--- config.mk ---
export PLATFORM = asap7
export DESIGN_NAME = hilo_sequencer
export DESIGN_NICKNAME = d
export VERILOG_FILES = /design/src/rtl/hilo_sequencer.sv
export SDC_FILE = /design/constraint.sdc
export NUM_CORES = 1
export LEC_CHECK = 0
export ABC_CLOCK_PERIOD_IN_PS = 1340
export BUFFER_PORTS_ARGS = -buffer_cell BUFx4_ASAP7_75t_R
export CAP_MARGIN = 20
export CORE_MARGIN = 2
export CORE_UTILIZATION = 40
export CORNER = WC
export CTS_CLUSTER_DIAMETER = 30
export DETAILED_ROUTE_END_ITERATION = 7
export GPL_ROUTABILITY_DRIVEN = 0
export GPL_TIMING_DRIVEN = 0
export MAX_ROUTING_LAYER = M5
export PLACE_DENSITY = 0.72
export SLEW_MARGIN = 15
export SYNTH_ARGS = -nofsm -noshare
export SYNTH_HDL_FRONTEND = slang
export SYNTH_SLANG_ARGS = --single-unit
--- constraint.sdc ---
# times in ps, capacitances in fF
create_clock -name clk -period 1340 [get_ports clk]
set_input_delay 134 -clock clk [delete_from_list [all_inputs] [get_ports clk]]
set_output_delay 134 -clock clk [all_outputs]
set_load 2 [all_outputs]
--- src/rtl/hilo_sequencer.sv ---
// Hi/Lo sequencer: launches the external multiplier/divider, waits out the fixed
// latency, commits the selected unit's result, and handles MTHI/MTLO, abort and div-by-zero.
module hilo_sequencer #(
    parameter int unsigned DIV_LATENCY  = 33,
    parameter int unsigned MULT_LATENCY = 33
) (
    input  logic        clk,
    input  logic        Reset,
    input  logic        Start,
    input  logic [1:0]  Op,
    input  logic [31:0] RsVal,
    input  logic [31:0] RtVal,
    input  logic        Abort,
    input  logic [31:0] MultHiIn,
    input  logic [31:0] MultLoIn,
    input  logic [31:0] DivHiIn,
    input  logic [31:0] DivLoIn,
    output logic [31:0] AOut,
    output logic [31:0] BOut,
    output logic        MultControl,
    output logic        DivControl,
    output logic        UnitReset,
    output logic [31:0] HiOut,
    output logic [31:0] LoOut,
    output logic        Busy,
    output logic        Done,
    output logic        DivZeroExc
);

    localparam int unsigned DATA_W = 32;
    localparam int unsigned CNT_W  = 6;

    localparam logic [1:0] OP_MULT = 2'b00;
    localparam logic [1:0] OP_DIV  = 2'b01;
    localparam logic [1:0] OP_MTHI = 2'b10;
    localparam logic [1:0] OP_MTLO = 2'b11;

    typedef enum logic [1:0] {
        IDLE   = 2'd0,
        LAUNCH = 2'd1,
        RUN    = 2'd2,
        COMMIT = 2'd3
    } state_e;

    state_e              state_q, state_d;
    logic [CNT_W-1:0]    cnt_q, cnt_d;
    logic                op_mult_q, op_mult_d;
    logic [DATA_W-1:0]   a_q, a_d, b_q, b_d;
    logic [DATA_W-1:0]   hi_q, hi_d, lo_q, lo_d;
    logic                mult_ctl_q, mult_ctl_d;
    logic                div_ctl_q, div_ctl_d;
    logic                unit_rst_q, unit_rst_d;
    logic                busy_q, busy_d;
    logic                done_q, done_d;
    logic                dz_q, dz_d;

    always_ff @(posedge clk or posedge Reset) begin
        if (Reset) begin
            state_q    <= IDLE;
            cnt_q      <= '0;
            op_mult_q  <= 1'b0;
            a_q        <= '0;
            b_q        <= '0;
            hi_q       <= '0;
            lo_q       <= '0;
            mult_ctl_q <= 1'b0;
            div_ctl_q  <= 1'b0;
            unit_rst_q <= 1'b0;
            busy_q     <= 1'b0;
            done_q     <= 1'b0;
            dz_q       <= 1'b0;
        end else begin
            state_q    <= state_d;
            cnt_q      <= cnt_d;
            op_mult_q  <= op_mult_d;
            a_q        <= a_d;
            b_q        <= b_d;
            hi_q       <= hi_d;
            lo_q       <= lo_d;
            mult_ctl_q <= mult_ctl_d;
            div_ctl_q  <= div_ctl_d;
            unit_rst_q <= unit_rst_d;
            busy_q     <= busy_d;
            done_q     <= done_d;
            dz_q       <= dz_d;
        end
    end

    // Unit launch pulses are registered on the accept edge so they are high during LAUNCH.
    always_comb begin
        state_d    = state_q;
        cnt_d      = cnt_q;
        op_mult_d  = op_mult_q;
        a_d        = a_q;
        b_d        = b_q;
        hi_d       = hi_q;
        lo_d       = lo_q;
        mult_ctl_d = 1'b0;
        div_ctl_d  = 1'b0;
        unit_rst_d = 1'b0;
        done_d     = 1'b0;
        dz_d       = 1'b0;

        case (state_q)
            IDLE: begin
                if (Start) begin
                    case (Op)
                        OP_MULT: begin
                            a_d        = RsVal;
                            b_d        = RtVal;
                            op_mult_d  = 1'b1;
                            mult_ctl_d = 1'b1;
                            state_d    = LAUNCH;
                        end
                        OP_DIV: begin
                            if (RtVal != '0) begin
                                a_d       = RsVal;
                                b_d       = RtVal;
                                op_mult_d = 1'b0;
                                div_ctl_d = 1'b1;
                                state_d   = LAUNCH;
                            end else begin
                                dz_d = 1'b1;
                            end
                        end
                        OP_MTHI: hi_d = RsVal;
                        OP_MTLO: lo_d = RsVal;
                        default: ;
                    endcase
                end
            end
            LAUNCH: begin
                cnt_d   = op_mult_q ? CNT_W'(MULT_LATENCY) : CNT_W'(DIV_LATENCY);
                state_d = RUN;
            end
            RUN: begin
                // Counter is seen at zero for one edge before moving on, giving latency+3 overall.
                if (cnt_q == '0) begin
                    state_d = COMMIT;
                end else begin
                    cnt_d = cnt_q - CNT_W'(1);
                end
            end
            COMMIT: begin
                hi_d    = op_mult_q ? MultHiIn : DivHiIn;
                lo_d    = op_mult_q ? MultLoIn : DivLoIn;
                done_d  = 1'b1;
                state_d = IDLE;
            end
            default: state_d = IDLE;
        endcase

        // Abort overrides everything outside IDLE, including the commit edge.
        if (Abort && (state_q != IDLE)) begin
            state_d    = IDLE;
            cnt_d      = '0;
            hi_d       = hi_q;
            lo_d       = lo_q;
            done_d     = 1'b0;
            unit_rst_d = 1'b1;
        end

        busy_d = (state_d != IDLE);
    end

    assign AOut        = a_q;
    assign BOut        = b_q;
    assign MultControl = mult_ctl_q;
    assign DivControl  = div_ctl_q;
    assign UnitReset   = unit_rst_q;
    assign HiOut       = hi_q;
    assign LoOut       = lo_q;
    assign Busy        = busy_q;
    assign Done        = done_q;
    assign DivZeroExc  = dz_q;

endmodule

## Word-level counts from Yosys, hierarchy flattened

Index checks and enable logic that the tools add are counted.

- Bits in registers: 143
- Memories: 0
- Output and inout bits: 134
- Memory bits (writable): 0
- Bits in read-only memories: 0
- Logic and storage cells: 77
- Latch bits: 0

- Multiply operators: 0
- Order comparisons: 0
- Eq/ne operators: 11
- Divide/modulo/power cells: 0
- Bitwise gates (word level): 1
- Mux-type cells: 37
- Reductions and logical operators: 14
- $add $sub $neg: 1
- Shift operators: 0

Operators with widths:

| kind | count |
|---|---|
| $mux 32 | 8 |
| $pmux 32 s2 | 4 |
| $reduce_bool 32->1 | 1 |
| $mux 1 | 15 |
| $mux 6 | 2 |
| $pmux 6 s2 | 1 |
| $reduce_and 4->1 | 3 |
| $eq 2x2->1 const B | 4 |
| $mux 2 | 4 |
| $pmux 2 s4 | 1 |
| $reduce_bool 2->1 | 4 |
| $logic_not 6->1 | 1 |
| $sub 6x1->6 const B | 1 |
| $eq 2x1->1 const B | 2 |
| $logic_not 2->1 | 2 |
| $ne 2x1->1 const B | 2 |
| $ne 2x2->1 const B | 2 |
| $pmux 2 s2 | 1 |
| $ne 3x3->1 const B | 1 |
| $reduce_bool 3->1 | 1 |
| $pmux 1 s2 | 1 |
| $reduce_and 2->1 | 1 |
| $logic_and 1x1->1 | 1 |
| $not 1->1 | 1 |

## Longest topological paths before layout

Gate-level depths: netlist of the first run.

- Depth after elaboration: 7
- Mapped depth: 7
- Mapped depth without buffers: 5

## Worst setup path before layout of the first run

OpenSTA, ideal clock, no wires.

- Path kind: input to register
- From: input port RtVal[7]
- To: register a_q[0], in the netlist AOut[0]
- Path slack: 806.9 ps
- Arrival time: 499.1 ps
- Cell stages on the path: 6
- Required time: 1306.0 ps
- Cells stage by stage: OR4x1 OR5x1 OR5x1 NAND2x2 BUFx6f OA21x2

- Cells in the longest elaborated chain, start to end: 3

Ends and longest elaborated chain:

| element | line | text |
|---|---|---|
| start: declaration | 12 | `input logic [31:0] RtVal,` |
| $reduce_bool 32->1 | 116 | `if (RtVal != '0) begin` |
| $ne 2x2->1 (no source line) | -- |  |
| $reduce_and 4->1 (no source line) | -- |  |
| end signal: assignment | 62 | `a_q <= '0;` |
| end signal: assignment | 76 | `a_q <= a_d;` |
| end: declaration | 48 | `logic [DATA_W-1:0] a_q, a_d, b_q, b_d;` |

No other way between the ends.
A chain may end at the register's enable or synchronous reset.

## Final worst setup path of the first run

- From: input port RtVal[30]
- To: register b_q[17], in the netlist BOut[17]

- Cells in the longest elaborated chain, start to end: 3

Ends and longest elaborated chain:

| element | line | text |
|---|---|---|
| $reduce_bool 32->1 | 116 |  |
| $ne 2x2->1 (no source line) | -- |  |
| $reduce_and 4->1 (no source line) | -- |  |
| end signal: assignment | 63 | `b_q <= '0;` |
| end signal: assignment | 77 | `b_q <= b_d;` |
| end: declaration | 48 |  |

No other way between the ends.

==> out/qor.yml, run 1 <==
logic_synthesis:
  syn_area_per_cell_um2: 0.129
  yosysMostFrequentCell: "INVx1"
  synth_compound_area_share_pct: 25.4
  synth_area_leaders: "DFFASRHQNx1 (47%), INVx1 (8.0%), OA211x2 (6.5%)"
  synthAdderAreaFrac_pct: 0
  synth-seq-cells: 143
  synthDominantCellAreaShare_pct: 46.6
  synthArstFlopShare_pct: 100
  syn-cell-area_um2: 116
  synth_comb_area_leader: "compound AO/OA/AOI/OAI gates"
  ys_warn_count: 1
  synth.distinct_cells: 26
  ys_seq_area_share_pct: 46.6
  synth_common_cells: "INVx1 (212), DFFASRHQNx1 (143), AO21x1 (76)"
  synth_flop_cell: "DFFASRHQNx1"
  syn_inst: 900
  yosys.area.top_type: "DFFASRHQNx1"
  synth-xor-area-share_pct: 0.138
  synthSimpleGateAreaFrac_pct: 15.3
setup_path:
  path_common_cell: "OR5x1"
  endpoint_kind: "flop"
  crit_slowest_cell: "OR5x1"
  max_stage_delay_ps: 108
  required_ps: 1423
  path_cells: "BUFx4, OR4x1, OR5x1, OR5x1, NAND2x2, BUFx6f, OA21x2"
  cp_num_buf_inv: 2
  cp-start-kind: "input pin"
  cp_max_fo: 10
  crit_family: "simple AND/OR/NAND/NOR gates"
  critical_path_class: "in2reg"
  cp_data_arrival_time_ps: 596
routing:
  route.detailed.drc: 0
  via_per_inst: 6.49
  wl_per_cell_um: 2.45
  ant_nets: 0
  wl_mm: 3.76
  drt_iter0_drc: 208
  via_count: 9939
  drtPass1Iterations: 4
timing:
  post-route-min-period_ps: 513
  fin_tns_setup_ps: 0
  slew_headroom_pct: 65.3
  max_freq_mhz: 1950
  max_slew.worst_pin.slew_ps: 111
  hold_violations: 0
  finalSetupViolCount: 0
  rsz0062_at_grt: "false"
  min_period_over_period_pct: 38.2
  final_max_slew_viol_count: 0
  finClkSkew_ps: 9.00
grt:
  grt-ovfl-total: 0
  grt_max_degree: 35
  first_global_vias: 9427
  grt_pass1_wl_mm: 5.47
  grt_use_total_pct: 13.2
clock_network:
  clockBufferDepth: 2
  cts_buffers: 17
  cts_tree: "done"
  cts_sinks: 143
  clock_latency_ps: 126
  post_cts_resized: 0
  path_clk_slew_ps: 22
  cts-root-buf: "BUFx4"
  cts-hold-fix-buffers: 0
  cts_setup_buffers: 0
  h-tree-depth: 4
power_and_ir_drop:
  power_frac_seq_pct: 34.9
  finalPower_uw: 496
  p_comb_share_pct: 47.0
  ir_drop_mv: 0.966
  clkPwrFrac_pct: 18.0
  powerDensity_nw_per_um2: 2990
  p_int_uw: 324
  swShare_pct: 34.2
  switchingPower_uw: 170
  p_leak_nw: 1840
placed_design:
  hpwl_mm: 3.10
  post_dp_cell_area_um2: 161
  io_buffers: 330
final_layout:
  area_growth_pct: 42.8
  num_antenna_cells: 0
  final_cell_area_um2: 166
  nNetsFinal: 1594
  drive_above_1_share_pct: 40.7
floorplanning:
  fp.dieH_um: 21.1
  die_x_um: 21.1
  core_um2: 284
  ios: 332
  start_util_pct: 41.0
  rows: 62
  die-area_um2: 443
outcome:
  outcome: "completed"
min_path:
  worstHoldPathType: "in2async"
job:
  max_cap_violations: 0
## power by group through the flow
stage / registers [mW] / clock network (mW) / logic (mW)
floorplan: 0.173 / 0 / 0.136
global placement: 0.176 / 0 / 0.233
detailed placement: 0.175 / 0 / 0.235
CTS: 0.173 / 0.0906 / 0.236
global route: 0.176 / 0.0941 / 0.245
finish: 0.173 / 0.0894 / 0.233
## logic make-up after synthesis
kind of cell / after synthesis
xor gates and xnor gates: 1
other: 1
AOI/OAI and AO/OA: 280
DFF: 143
buffers and inverters: 278
and+or+nand+nor: 197
## worst paths after layout
kind                                  from        end  slack, ps  cells after the start
max in group asynchronous            Reset  LoOut[21]       1126                      5
worst max register to register  state_q[1]   HiOut[5]        872                      6
worst max-delay path             RtVal[30]   BOut[17]        827                      7
worst min register to register   LoOut[31]  LoOut[31]         81                      1
worst min-delay path                 Reset   BOut[15]         38                      2
min in group clk                     Abort  UnitReset         49                      2
## cells in the final DEF (no fill, tap or decap)
cell	n
AND2x2	6
AND3x1	3
AND4x1	7
AO21x1	76
AO221x1	1
AO32x1	5
AOI21x1	3
BUFx10	17
BUFx12f	2
BUFx16f	3
BUFx2	56
BUFx3	4
BUFx4	331
BUFx6f	7
BUFx8	2
DFFASRHQNx1	143
INVx1	211
INVx3	5
INVx4	4
INVx5	1
NAND2x1	65
NAND2x2	1
NAND3x1	1
NOR2x1	37
NOR3x1	1
OA211x2	65
OA21x2	66
OAI21x1	64
OR2x2	1
OR3x1	65
OR4x1	5
OR5x1	5
TIEHIx1	143
XOR2x2	1
## metal layers
layer	routed length (um)	part of all wire, %	GRT usage, %	up-vias
M5	359	9.6	5.41	0
M7	0	0	-	-
M6	0	0	-	0
M3	1580	42	18.3	747
M1	-	-	-	3745
M4	486	13	4.79	230
M2	1330	35	21.6	5217
## worst reg2reg max path: cells and delay by family (launching register included)
family	cells	stage delay (ps)
DFF	1	110
and+or+nand+nor	3	159
AOI/OAI and AO/OA	1	15
buffers and inverters	2	149
## stage by stage
| stage | util, % | std cells | setup slack (ps) | hold slack, ps |
|---|---|---|---|---|
| after floorplan | - | 1042 | 524 | 79.0 |
| after global placement | 56.3 | 1496 | 276 | 80.9 |
| after detailed placement | 56.9 | 1501 | 705 | 81.8 |
| after CTS | 58.5 | 1531 | 827 | 34.4 |
| after global routing | 58.5 | 1531 | 824 | 29.9 |
| final | 58.5 | 1531 | 827 | 37.6 |
## sequential cells by signal, summed over array words and instances (netlist names)
| name | flops |
|---|---|
| HiOut | 32 |
| LoOut | 32 |
| MultControl | 1 |
| Done | 1 |
| DivControl | 1 |
| Busy | 1 |
| BOut | 32 |
| cnt_q | 6 |
| DivZeroExc | 1 |
| state_q | 2 |
| op_mult_q | 1 |
| AOut | 32 |
| UnitReset | 1 |
## final cells by class
cell class / count / area (um2)
Clock inverter: 9 / 0.729
Timing Repair Buffer: 335 / 35.2
Inverter: 212 / 9.32
Multi-Input combinational cell: 478 / 47.4
Buffer: 66 / 5.38
Fill cell: 1592 / 118
Sequential cell: 143 / 54.2
Tap cell: 124 / 3.62
Clock buffer: 21 / 3.99
Tie cell: 143 / 6.25
Power figures use the tool's default switching activity.
==> run 2: changes to the inputs <==
--- a/config.mk
+++ b/config.mk
@@ -5,7 +5,7 @@
 export SDC_FILE = /design/constraint.sdc
 export NUM_CORES = 1
 export LEC_CHECK = 0
-export ABC_CLOCK_PERIOD_IN_PS = 1340
+export ABC_CLOCK_PERIOD_IN_PS = 490
 export BUFFER_PORTS_ARGS = -buffer_cell BUFx4_ASAP7_75t_R
 export CAP_MARGIN = 20
 export CORE_MARGIN = 2
==> constraint.sdc (replaced) <==
# times in ps, capacitances in fF
create_clock -name clk -period 490 [get_ports clk]
set_input_delay 49 -clock clk [delete_from_list [all_inputs] [get_ports clk]]
set_output_delay 49 -clock clk [all_outputs]
set_load 2 [all_outputs]
==> run 2 against run 1 <==
Net effect:
- sequential share of layout area fell by 1.8 points
- highest routed layer unchanged
- routed wire length rose by 4.0%
- clock power rose to 2.9 times the previous value
- register-to-register slack got worse by 840 ps
- via count rose by 6.4%
- die area did not move
- worst hold slack got worse by 32 ps
- worst setup slack got worse by 800 ps
- global-route usage rose by 0.44 points
- design area rose by 5.8%
- largest cell class unchanged
- critical endpoint is now LoOut[5]
- final cell count rose by 8.8%
- count of clock-buffer cells in the layout did not move
- largest power group unchanged
==> out/qor.yml, run 2 (synthesis results as in run 1) <==
outcome:
  outcome: "completed"
power_and_ir_drop:
  p_leak_nw: 1960  # +6.8%
  swShare_pct: 34.6  # +0.34 points
  p_int_uw: 902  # +180%
  ir_drop_mv: 2.63  # +170%
  finalPower_mw: 1.38  # +180%
  powerDensity_nw_per_um2: 7860  # +160%
  p_comb_share_pct: 47.1  # about the same
  power_frac_seq_pct: 34.3  # -0.6 points
  switchingPower_uw: 478  # +180%
  clkPwrFrac_pct: 18.6  # +0.6 points
min_path:
  worstHoldPathType: "in2async"
setup_path:
  crit_family: "simple AND/OR/NAND/NOR gates"
  cp-start-kind: "flop"
  cp.depth: 6  # -1
  cp_max_fo: 10  # unchanged
  endpoint_kind: "flop"
  path_cells: "NOR2x1, BUFx2, BUFx2, NOR2x1, OR3x1, OAI21x1"
  required_ps: 581  # -843 ps
  crit_slowest_cell: "DFFASRHQNx1"
  r2r.worst_path.cells: 6  # unchanged
  critical_path_class: "reg2reg"
  cp_data_arrival_time_ps: 550  # -46 ps
  cp_num_buf_inv: 2  # unchanged
  max_stage_delay_ps: 112  # +4 ps
clock_network:
  cts-hold-fix-buffers: 134  # +134
  path_clk_slew_ps: 25  # +3 ps
  cts_tree: "done"
  clockBufferDepth: 2  # unchanged
  cts_buffers: 17  # unchanged
  post_cts_resized: 0  # unchanged
  cts_sinks: 143  # unchanged
  clock_latency_ps: 128  # +2 ps
  cts_setup_buffers: 0  # unchanged
  cts-root-buf: "BUFx4"
  h-tree-depth: 4  # unchanged
placed_design:
  hpwl_mm: 3.08  # -0.38%
  io_buffers: 330  # unchanged
final_layout:
  nNetsFinal: 1726  # +8.3%
  final_common_cell: "BUFx4"
  fillCellCount: 1543  # -3.1%
  drive_above_1_share_pct: 45.8  # +5.2 points
  num_antenna_cells: 0  # unchanged
  mostFrequentLayoutCells: "BUFx4 (331), INVx1 (211), BUFx2 (190)"
  area_growth_pct: 51.1
  final_util_pct: 61.9  # +3.4 points
routing:
  drtPass1Iterations: 4  # unchanged
  via_per_inst: 6.35  # -2.1%
  route.detailed.drc: 0  # unchanged
  ant_nets: 0  # unchanged
  wl_mm: 3.91  # +4.0%
  via_count: 10600  # +6.4%
  wl_per_cell_um: 2.35  # -4.3%
  drt_iter0_drc: 254  # +22%
grt:
  grt-ovfl-total: 0  # unchanged
  first_global_vias: 10000  # +6.5%
  grt_max_degree: 44  # +26%
  grt_use_total_pct: 13.6  # +0.44 points
  grt_pass1_wl_mm: 5.67  # +3.7%
timing:
  finClkSkew_ps: 8.96  # -0.0439 ps
  slew_headroom_pct: 66.1  # +0.84 points
  max_freq_mhz: 2180
  worst_hold_slack_ps: 5.41  # -32.2 ps
  final_max_slew_viol_count: 0  # unchanged
  min_period_over_period_pct: 93.8
  rsz0062_at_grt: "false"
  finalSetupViolCount: 0  # unchanged
  hold_violations: 0  # unchanged
  max_slew.worst_pin.slew_ps: 108  # -2.69 ps
  post-route-min-period_ps: 459
floorplanning:
  fp.dieH_um: 21.1  # unchanged
  start_util_pct: 41.0  # unchanged
  core_um2: 284  # unchanged
  die_x_um: 21.1  # unchanged
  ios: 332  # unchanged
  rows: 62  # unchanged
  die-area_um2: 443  # unchanged
job:
  max_cap_violations: 0  # unchanged
[run 2: cell count changes in the layout (fill, tap and decap cells not counted)]
cell	before	now
BUFx10	17	19
BUFx12f	2	0
BUFx16f	3	2
BUFx2	56	190
BUFx24	0	1
BUFx8	2	0
INVx3	5	3
INVx4	4	5
INVx5	1	3
INVx6	0	1
[run 2: cell type report]
class	count	area (um2)	area share, %
clock buffers	21	4.05	2.31
inverters	212	9.35	5.32
flip-flops and latches	143	54.2	30.8
tie cells	143	6.25	3.56
multi-input cells	478	47.4	27.0
well taps	124	3.62	2.06
repair buffers	467	44.5	25.3
clock inverters	11	0.962	0.547
plain buffers	66	5.38	3.06
[run 2: path summary, 6_finish.rpt]
| check | startpoint | to | slack (ps) |
|---|---|---|---|
| max | state_q[1] | LoOut[5] | 31 |
| min | Reset | BOut[14] | 5 |
| max reg2reg | state_q[1] | LoOut[5] | 31 |
| min reg2reg | HiOut[22] | HiOut[22] | 81 |
| max in group asynchronous | Reset | AOut[9] | 323 |
| min in group clk | MultHiIn[26] | HiOut[26] | 11 |
[run 2: worst register-to-register path: stages (launching register included)]
cell         delay (ps)
DFFASRHQNx1         112
NOR2x1               57
BUFx2                69
BUFx2                76
NOR2x1               40
OR3x1                54
OAI21x1              16
[run 2: through the flow]
step | setup slack, ps | cell area, um2 | setup TNS (ps) | cells
floorplan | 41.9 | 123 | 0 | 1042
global placement | -57.3 | 160 | -7639 | 1496
detailed placement | -58.2 | 161 | -3490 | 1499
CTS | 22.4 | 176 | 0 | 1665
global route | 4.45 | 176 | 0 | 1665
finish | 30.6 | 176 | 0 | 1665
[run 2: layer usage]
layer	vias up	track usage (%)	routed length [um]	share of wire (%)
M5	0	4.89	322	8.2
M3	799	19.4	1710	44
M1	4011	-	-	-
M4	213	4.77	494	13
M7	-	-	0	0
M2	5556	22.5	1380	35
M6	0	-	0	0
[run 2: power groups by stage]
stage,clock (mW),combinational (mW),sequential [mW]
3_3_place_gp,0,0.634,0.479
3_5_place_dp,0,0.641,0.479
5_1_grt,0.268,0.683,0.479
6_report,0.257,0.651,0.474
2_1_floorplan,0,0.370,0.472
4_1_cts,0.258,0.657,0.474
==> run 3: changes to the inputs <==
==> constraint.sdc (replaced) <==
# times in ps, capacitances in fF
create_clock -name clk -period 490 [get_ports clk]
set_input_delay 98 -clock clk [delete_from_list [all_inputs] [get_ports clk]]
set_output_delay 98 -clock clk [all_outputs]
set_load 2 [all_outputs]
==> run 3 against run 2 <==
Net effect:
- routed wire length down 3.1%
- count of clock-buffer cells in the layout down 1
- combinational power down 2%
- worst hold slack better by 7.9 ps
- non-clock buffer count down 133
- worst setup slack worse by 6.8 ps
- clock power about the same
- utilization down 3.2 points
- clock skew up 0.18 ps
- critical endpoint is now AOut[17]
- highest routed layer unchanged
==> out/qor.yml, run 3 (synthesis results as in run 1) <==
grt:
  grt_pass1_wl_mm: 5.49  # -3.3%
  grt_max_degree: 48  # +9.1%
  grt_use_total_pct: 13.1  # -0.45 points
  first_global_vias: 9380  # -6.6%
  grt-ovfl-total: 0  # unchanged
placed_design:
  hpwl_mm: 3.08  # -0.12%
  pre_cts_ws_ps: -99.2  # -41.0 ps
  io_buffers: 330  # unchanged
floorplanning:
  start_util_pct: 41.0  # unchanged
  die-area_um2: 443  # unchanged
  rows: 62  # unchanged
  fp.dieH_um: 21.1  # unchanged
  die_x_um: 21.1  # unchanged
  ios: 332  # unchanged
  core_um2: 284  # unchanged
setup_path:
  rr_startpoint: "state_q[1]"
  worstSetupStartpoint: "RtVal[7]"
  path_cells: "BUFx4, OR4x1, OR5x1, OR5x1, NAND2x2, BUFx6f, OA21x2"
  r2r.worst_path.cells: 6  # unchanged
  cp_data_arrival_time_ps: 550  # about the same
  cp-start-kind: "input pin"
  critical_path_class: "in2reg"
  required_ps: 573  # -7 ps
  crit_slowest_cell: "OR5x1"
  r2r-end: "LoOut[28]"
  r2r_slack_ps: 25  # -5 ps
  max_stage_delay_ps: 106  # -6 ps
  cp_max_fo: 10  # unchanged
  path_common_cell: "OR5x1"
  endpoint_kind: "flop"
clock_network:
  cts_buffers: 17  # unchanged
  h-tree-depth: 4  # unchanged
  cts-root-buf: "BUFx4"
  cts_sinks: 143  # unchanged
  clock_latency_ps: 125  # -2 ps
  cts_tree: "done"
  clockBufferDepth: 2  # unchanged
  cts_setup_buffers: 0  # unchanged
  path_clk_slew_ps: 24  # about the same
timing:
  min_period_over_period_pct: 95.1  # +1.4 points
  finClkSkew_ps: 9.14  # +0.184 ps
  slew_headroom_pct: 65.9  # -0.22 points
  fin_tns_setup_ps: 0  # unchanged
  finalSetupViolCount: 0  # unchanged
  final_max_slew_viol_count: 0  # unchanged
  fin_ws_ps: 23.8  # -6.76 ps
  max_slew.worst_pin.slew_ps: 109  # +0.706 ps
  post-route-min-period_ps: 466  # +6.76 ps
  max_freq_mhz: 2150  # -1.5%
  rsz0062_at_grt: "false"
  hold_violations: 0  # unchanged
job:
  max_cap_violations: 0  # unchanged
routing:
  drt_iter0_drc: 287  # +13%
  ant_nets: 0  # unchanged
  route.detailed.drc: 0  # unchanged
  drtPass1Iterations: 4  # unchanged
  via_per_inst: 6.56  # +3.3%
  wl_mm: 3.79  # -3.1%
  via_count: 10100  # -5.0%
  wl_per_cell_um: 2.47  # +5.3%
final_layout:
  nNetsFinal: 1593  # -7.7%
  area_growth_pct: 43.4
  mostFrequentLayoutCells: "BUFx4 (331), INVx1 (211), DFFASRHQNx1 (143), TIEHIx1 (143), AO21x1 (76)"
  fillCellCount: 1596  # +3.4%
  drive_above_1_share_pct: 40.7  # -5.1 points
  final_common_cell: "BUFx4"
  final_util_pct: 58.8  # -3.2 points
  num_antenna_cells: 0  # unchanged
power_and_ir_drop:
  powerDensity_nw_per_um2: 8180  # +4.1%
  ir_drop_mv: 2.64  # +0.37%
  p_leak_nw: 1840  # -6.3%
  finalPower_mw: 1.36  # -1.3%
min_path:
  hold_depth: 2
  worstHoldPathType: "in2reg"
  hp-start: "Abort"
  min_to: "UnitReset"
outcome:
  outcome: "completed"
[run 3: cell types whose count changed in the layout (fill, tap and decap cells not counted), moves of 2 or more]
cell	previous run	this run
BUFx2	190	57
CKINVDCx5p33	0	3
INVx3	3	0
BUFx10	19	17
INVx6	1	3
[run 3: worst max-delay path, delay by kind of cell]
family | cells | cell delay (ps)
compound gates | 1 | 35
simple gates | 4 | 324
buf+inv | 2 | 88
[run 3: worst max path at each step]
| stage | slack [ps] | cells after the start | to |
|---|---|---|---|
| floorplan | 3 | 6 | AOut[0] |
| global placement | -98 | 7 | AOut[19] |
| detailed placement | -99 | 7 | AOut[19] |
| CTS | 17 | 6 | LoOut[3] |
| global route | 3 | 6 | LoOut[28] |
| finish | 24 | 7 | AOut[17] |
[run 3: area by class of cell]
class | instances | area (um2) | share of cell area [%]
multi-input cells | 478 | 47.4 | 28.4
well taps | 124 | 3.62 | 2.17
inverters | 212 | 9.35 | 5.60
repair buffers | 334 | 34.9 | 21.0
clock buffers | 20 | 3.72 | 2.23
tie cells | 143 | 6.25 | 3.75
flip-flops and latches | 143 | 54.2 | 32.5
clock inverters | 12 | 1.85 | 1.11
plain buffers | 66 | 5.39 | 3.23
[run 3: what timing repair did]
item                       CTS  global route
setup endpoints to repair    0             1
gates resized for setup      0             1
hold endpoints to repair    17             0
hold buffers                 1             0
[run 3: routing by layer]
metal  up-vias  GRT usage [%]  wire, um
M1        3745              -         -
M2        5321           21.9      1330
M3         769           18.2      1610
M4         220           4.56       494
M5           0           5.48       354
M6           0              -         0
M7           -              -         0
[run 3: per-stage QoR]
stage / instances / hold WS (ps) / cell area (um2)
2_1_floorplan: 1042 / 79.0 / 123
3_3_place_gp: 1496 / 80.9 / 160
3_5_place_dp: 1499 / 81.8 / 161
4_1_cts: 1532 / 11.0 / 167
5_1_grt: 1532 / 7.68 / 167
6_report: 1532 / 13.3 / 167
[run 3: power breakdown]
group	total, mW	internal (mW)	switching, mW
combinational	0.635	0.338	0.296
clock	0.256	0.134	0.121
sequential	0.474	0.411	0.0622
total	1.36	0.883	0.480
